File: src/rtl/imm_ext_arbiter_if.sv
// Requester/consumer bundle for the two-input immediate-extension arbiter.
// Optional ZERO_EXT_IMM_EN adds per-requester zero-extension selects.
interface imm_ext_arbiter_if;
  logic        req0Valid;
  logic        req1Valid;
  logic [12:0] req0Imm;
  logic [12:0] req1Imm;
  logic        req0Ready;
  logic        req1Ready;
  logic        outValid;
  logic [31:0] outData;
  logic        outId;
  logic        outReady;
`ifdef ZERO_EXT_IMM_EN
  logic        req0Zext;
  logic        req1Zext;
`endif

  modport master (
    output req0Valid, req1Valid, req0Imm, req1Imm, outReady,
`ifdef ZERO_EXT_IMM_EN
    output req0Zext, req1Zext,
`endif
    input  req0Ready, req1Ready, outValid, outData, outId
  );

  modport slave (
    input  req0Valid, req1Valid, req0Imm, req1Imm, outReady,
`ifdef ZERO_EXT_IMM_EN
    input  req0Zext, req1Zext,
`endif
    output req0Ready, req1Ready, outValid, outData, outId
  );
endinterface

File: src/rtl/imm_ext_arbiter.sv
// Two-requester round-robin arbiter feeding a one-entry output stage that sign-extends
// a 13-bit immediate to 32 bits. Define ZERO_EXT_IMM_EN to allow per-request zero extension.
module imm_ext_arbiter #(
  parameter int unsigned PRIO_INIT = 0
) (
  input logic              clk,
  input logic              rst_n,
  imm_ext_arbiter_if.slave bus
);
  localparam int DATA_W = 32;
  localparam int IMM_W  = 13;

  typedef enum logic {EMPTY = 1'b0, FULL = 1'b1} state_t;

  state_t                   state;
  logic                     prioPtr;
  logic                     acceptOk;
  logic                     grant0;
  logic                     grant1;
  logic signed [IMM_W-1:0]  immSel_p0;
  logic signed [DATA_W-1:0] extData_p0;
`ifdef ZERO_EXT_IMM_EN
  logic                     zextSel_p0;
`endif

  function automatic logic signed [DATA_W-1:0] signExt(input logic signed [IMM_W-1:0] imm);
    return {{(DATA_W-IMM_W){imm[IMM_W-1]}}, imm};
  endfunction

`ifdef ZERO_EXT_IMM_EN
  function automatic logic signed [DATA_W-1:0] zeroExt(input logic signed [IMM_W-1:0] imm);
    return {{(DATA_W-IMM_W){1'b0}}, imm};
  endfunction
`endif

  // Grant decision: readies never look at the immediates, only at valids, pointer and stage.
  always_comb begin
    acceptOk = rst_n && ((state == EMPTY) || bus.outReady);
    grant0   = acceptOk && bus.req0Valid && (!bus.req1Valid || (prioPtr == 1'b0));
    grant1   = acceptOk && bus.req1Valid && (!bus.req0Valid || (prioPtr == 1'b1));
    immSel_p0 = grant1 ? bus.req1Imm : bus.req0Imm;
`ifdef ZERO_EXT_IMM_EN
    zextSel_p0 = grant1 ? bus.req1Zext : bus.req0Zext;
    extData_p0 = zextSel_p0 ? zeroExt(immSel_p0) : signExt(immSel_p0);
`else
    extData_p0 = signExt(immSel_p0);
`endif
  end

  assign bus.req0Ready = grant0;
  assign bus.req1Ready = grant1;

  // Output stage: a grant always (re)loads, so drain-and-refill costs no bubble.
  always_ff @(posedge clk or negedge rst_n) begin
    if (!rst_n) begin
      state        <= EMPTY;
      bus.outValid <= 1'b0;
      bus.outData  <= '0;
      bus.outId    <= 1'b0;
      prioPtr      <= 1'(PRIO_INIT);
    end else begin
      if (grant0 || grant1) begin
        state        <= FULL;
        bus.outValid <= 1'b1;
        bus.outData  <= extData_p0;
        bus.outId    <= grant1;
        prioPtr      <= grant0;
      end else if ((state == FULL) && bus.outReady) begin
        state        <= EMPTY;
        bus.outValid <= 1'b0;
      end
    end
  end
endmodule

File: src/flat_wrapper.sv
// flat-port wrapper written by rule: the top's interface ports become plain ports
module imm_ext_arbiter_flat 
#(
  parameter int unsigned PRIO_INIT = 0
)
  (clk, rst_n, bus_req0Valid, bus_req1Valid, bus_req0Imm, bus_req1Imm, bus_outReady, bus_req0Ready, bus_req1Ready, bus_outValid, bus_outData, bus_outId);
  imm_ext_arbiter_if bus_i ();
  input logic clk;
  input logic rst_n;
  input wire logic [$bits(bus_i.req0Valid)-1:0] bus_req0Valid;
  input wire logic [$bits(bus_i.req1Valid)-1:0] bus_req1Valid;
  input wire logic [$bits(bus_i.req0Imm)-1:0] bus_req0Imm;
  input wire logic [$bits(bus_i.req1Imm)-1:0] bus_req1Imm;
  input wire logic [$bits(bus_i.outReady)-1:0] bus_outReady;
  output wire logic [$bits(bus_i.req0Ready)-1:0] bus_req0Ready;
  output wire logic [$bits(bus_i.req1Ready)-1:0] bus_req1Ready;
  output wire logic [$bits(bus_i.outValid)-1:0] bus_outValid;
  output wire logic [$bits(bus_i.outData)-1:0] bus_outData;
  output wire logic [$bits(bus_i.outId)-1:0] bus_outId;
  assign bus_i.req0Valid = bus_req0Valid;
  assign bus_i.req1Valid = bus_req1Valid;
  assign bus_i.req0Imm = bus_req0Imm;
  assign bus_i.req1Imm = bus_req1Imm;
  assign bus_i.outReady = bus_outReady;
  assign bus_req0Ready = bus_i.req0Ready;
  assign bus_req1Ready = bus_i.req1Ready;
  assign bus_outValid = bus_i.outValid;
  assign bus_outData = bus_i.outData;
  assign bus_outId = bus_i.outId;
  imm_ext_arbiter #(.PRIO_INIT(PRIO_INIT)) u_core (.clk(clk), .rst_n(rst_n), .bus(bus_i));
endmodule
File: config.mk
export PLATFORM = asap7
export DESIGN_NAME = imm_ext_arbiter_flat
export DESIGN_NICKNAME = d
export VERILOG_FILES = /design/src/rtl/imm_ext_arbiter_if.sv /design/src/rtl/imm_ext_arbiter.sv /design/src/flat_wrapper.sv
export SDC_FILE = /design/constraint.sdc
export NUM_CORES = 1
export LEC_CHECK = 0
export BUFFER_PORTS_ARGS = -buffer_cell BUFx2_ASAP7_75t_R
export CAP_MARGIN = 20
export CELL_PAD_IN_SITES_DETAIL_PLACEMENT = 1
export CELL_PAD_IN_SITES_GLOBAL_PLACEMENT = 2
export CORE_MARGIN = 1
export CORE_UTILIZATION = 32
export CORNER = WC
export CTS_CLUSTER_SIZE = 10
export DETAILED_ROUTE_END_ITERATION = 10
export GPL_ROUTABILITY_DRIVEN = 0
export HOLD_SLACK_MARGIN = 10.0
export PLACE_DENSITY = 0.84
export SYNTH_ARGS = -nofsm -noshare
export SYNTH_HDL_FRONTEND = slang
export SYNTH_SLANG_ARGS = --single-unit
File: constraint.sdc
# times in ps, capacitances in fF
create_clock -name clk -period 530 [get_ports clk]
set_input_delay 79.5 -clock clk [delete_from_list [all_inputs] [get_ports clk]]
set_output_delay 79.5 -clock clk [all_outputs]
set_load 5 [all_outputs]
==> metrics.txt <==
Syn Area/Cell=0.147 um2; area delta synth->final=28.0%; Detailed Routing Iterations Pass 1=2; Post-CTS Setup Inserts=0; number of global-route vias before repair=1363; clk sinks=16; Worst Skew=6.85 ps; Rel. slew slack=0.323; crit-path cells=AND2x2 -> OR3x1 -> INVx1 -> BUFx2; clk buf depth=2; Yosys warning count=1; CTS tree=done; M4 Routed Length=46 um; die area=around 93 um2; Critical Path AT=399 ps; Antenna Nets Post-Route=0; CTS clk-pin slew, worst paths=45 ps; Die W=9.65 um; fmax=~2.1 GHz; H-tree levels=1; final period utilization=0.902; synthesis-stage register bit count=16; clock group share of total power=0.112; delay of the slowest critical-path stage=about 120 ps; Int Power=0.0637 mW; RSZ-0062 raised after global routing=no; measured slew at the worst slew-check pin=217 ps; Fin Setup TNS=0 ps; IO Pins=67; commonest non-fill, non-tap cells in the layout=BUFx2, OA31x2, INVx1; pin count of the biggest net entering global routing=22; combinational power share=0.587; port buffer count=66; core area=57.6 um2; Buf/Inv on CP=2; wire per inst=1.81 um; leakage=195 nW; via count=approximately 1300; WL M3=215 um; Layout Nets=between 200 and 250; PwrDens=4900 mW/mm2; first-pass GRT wire length=653 um; most common cell after layout, fill and taps aside=BUFx2; smallest hold slack=26.7 ps; Seq/Total Area, Yosys=0.324; slowest stage cell, crit path=DFFASRHQNx1; Cell Rows=28; CTS buffer count=3; status=finished, final reports clean; sequential power share=0.300; max layer used=M5; Starting Density=0.325; final hold vios=0; Antenna Cells=0; family with the most delay on the worst path=simple AND/OR/NAND/NOR gates; Final min period=about 480 ps; switch share=0.455; gr usage total=0.0591; Worst Path Required=451 ps; Starting DRT DRC Count=8; Routed Wire Length=439 um; Hold Crit Class=in -> async; Max VDD drop=between 0.9 and 1 mV; Mapped Cells=127; CP Max Fanout=14; sw power=between 0.05 and 0.06 mW; die height=9.65 um; Synth Cell Area=18.7 um2; share of cells above drive strength 1=0.629; M2 Wirelength=140 um; max-cap viol count=0; DR DRC count=0; total gr overflow=0; DP Wirelength=356 um; Clock Latency Late Sink=65 ps; Crit. End Element=primary output; vias per inst=5.56; Setup-failing EPs final=0; distinct cell type count after synthesis=19; Pins Over Slew Limit=0; CP Class=reg -> out; Setup crit start kind=flop; root buf cell=BUFx2
## power by group through the flow
stage                     sequential (mW)  clock (mW)  combinational, mW
after floorplan                    0.0357           0             0.0579
after global placement             0.0359           0             0.0688
after detailed placement           0.0361           0             0.0693
after CTS                          0.0353      0.0136             0.0696
after global routing               0.0355      0.0143             0.0715
final                              0.0352      0.0132             0.0689
## layer usage
layer	vias to the layer above	GRT usage
M1	525	-
M2	677	0.105
M3	96	0.123
M4	48	0.0340
M5	0	0.0274
M6	0	0
M7	-	0
## final timing paths
check                                    start                    end  slack [ps]  cells past startpoint
setup / recovery                u_core.prioPtr          bus_req1Ready          52                      4
hold / removal                           rst_n       u_core.bus.outId          27                      2
setup reg to reg           u_core.bus.outValid  u_core.bus.outData[6]         130                      3
min in group clk                  bus_outReady    u_core.bus.outValid          29                      2
hold reg to reg               u_core.bus.outId       u_core.bus.outId          85                      1
max in group asynchronous                rst_n  u_core.bus.outData[5]         401                      3
## repair_timing
action / in CTS / in global routing
gates resized for setup: 0 / 0
setup endpoints to repair: 0 / 0
hold buffers: 1 / 0
endpoints found under the hold margin: 3 / 0
## registers in the layout, summed over array words and instances, names as in the netlist
signal,count
u_core.bus.outData,13
u_core.bus.outId,1
u_core.bus.outValid,1
u_core.prioPtr,1
## final cells by class
cell class                      count  area (um2)
Sequential cell                    16        6.07
Multi-Input combinational cell     63        9.42
Inverter                           18       0.802
Timing Repair Buffer               70        5.10
Tap cell                           56        1.63
Fill cell                         384        33.6
Tie cell                           16       0.700
Clock buffer                        3       0.219
## cell families (layout without fill, tap and decap cells)
group                  count (synthesis)  count (layout)  share of synthesized area
other                                  1              16                    0.00234
AND/OR/NAND/NOR                       29              29                      0.146
buffers and inverters                 47              91                      0.170
flip-flops                            16              16                      0.324
AO/OA/AOI/OAI                         34              34                      0.358
## synth_stat cells
master	n	area [um2]
BUFx6f	2	0.292
AND2x2	1	0.0875
DFFASRHQNx1	16	6.07
OAI21x1	4	0.467
OA221x2	1	0.233
OA211x2	1	0.117
BUFx5	1	0.117
NAND2x1	1	0.0875
AO21x1	1	0.0875
AND4x1	13	1.33
OA31x2	26	5.69
OR2x2	13	1.14
INVx2	1	0.0583
BUFx2	21	1.53
BUFx3	5	0.437
TIEHIx1	1	0.0437
OR3x1	1	0.0875
OA21x2	1	0.102
INVx1	17	0.744
## through the flow
stage,cells,instance area [um2],worst slack (ps),power [mW],util
after floorplan,142,19.4,181,0.0936,-
after global routing,242,23.9,38.4,0.121,0.416
after global placement,238,23.6,134,0.105,0.411
after CTS,242,23.9,48.8,0.118,0.416
final,242,23.9,52.0,0.117,0.416
after detailed placement,238,23.6,132,0.105,0.411
No activity file was read; power rests on OpenSTA's default activity.
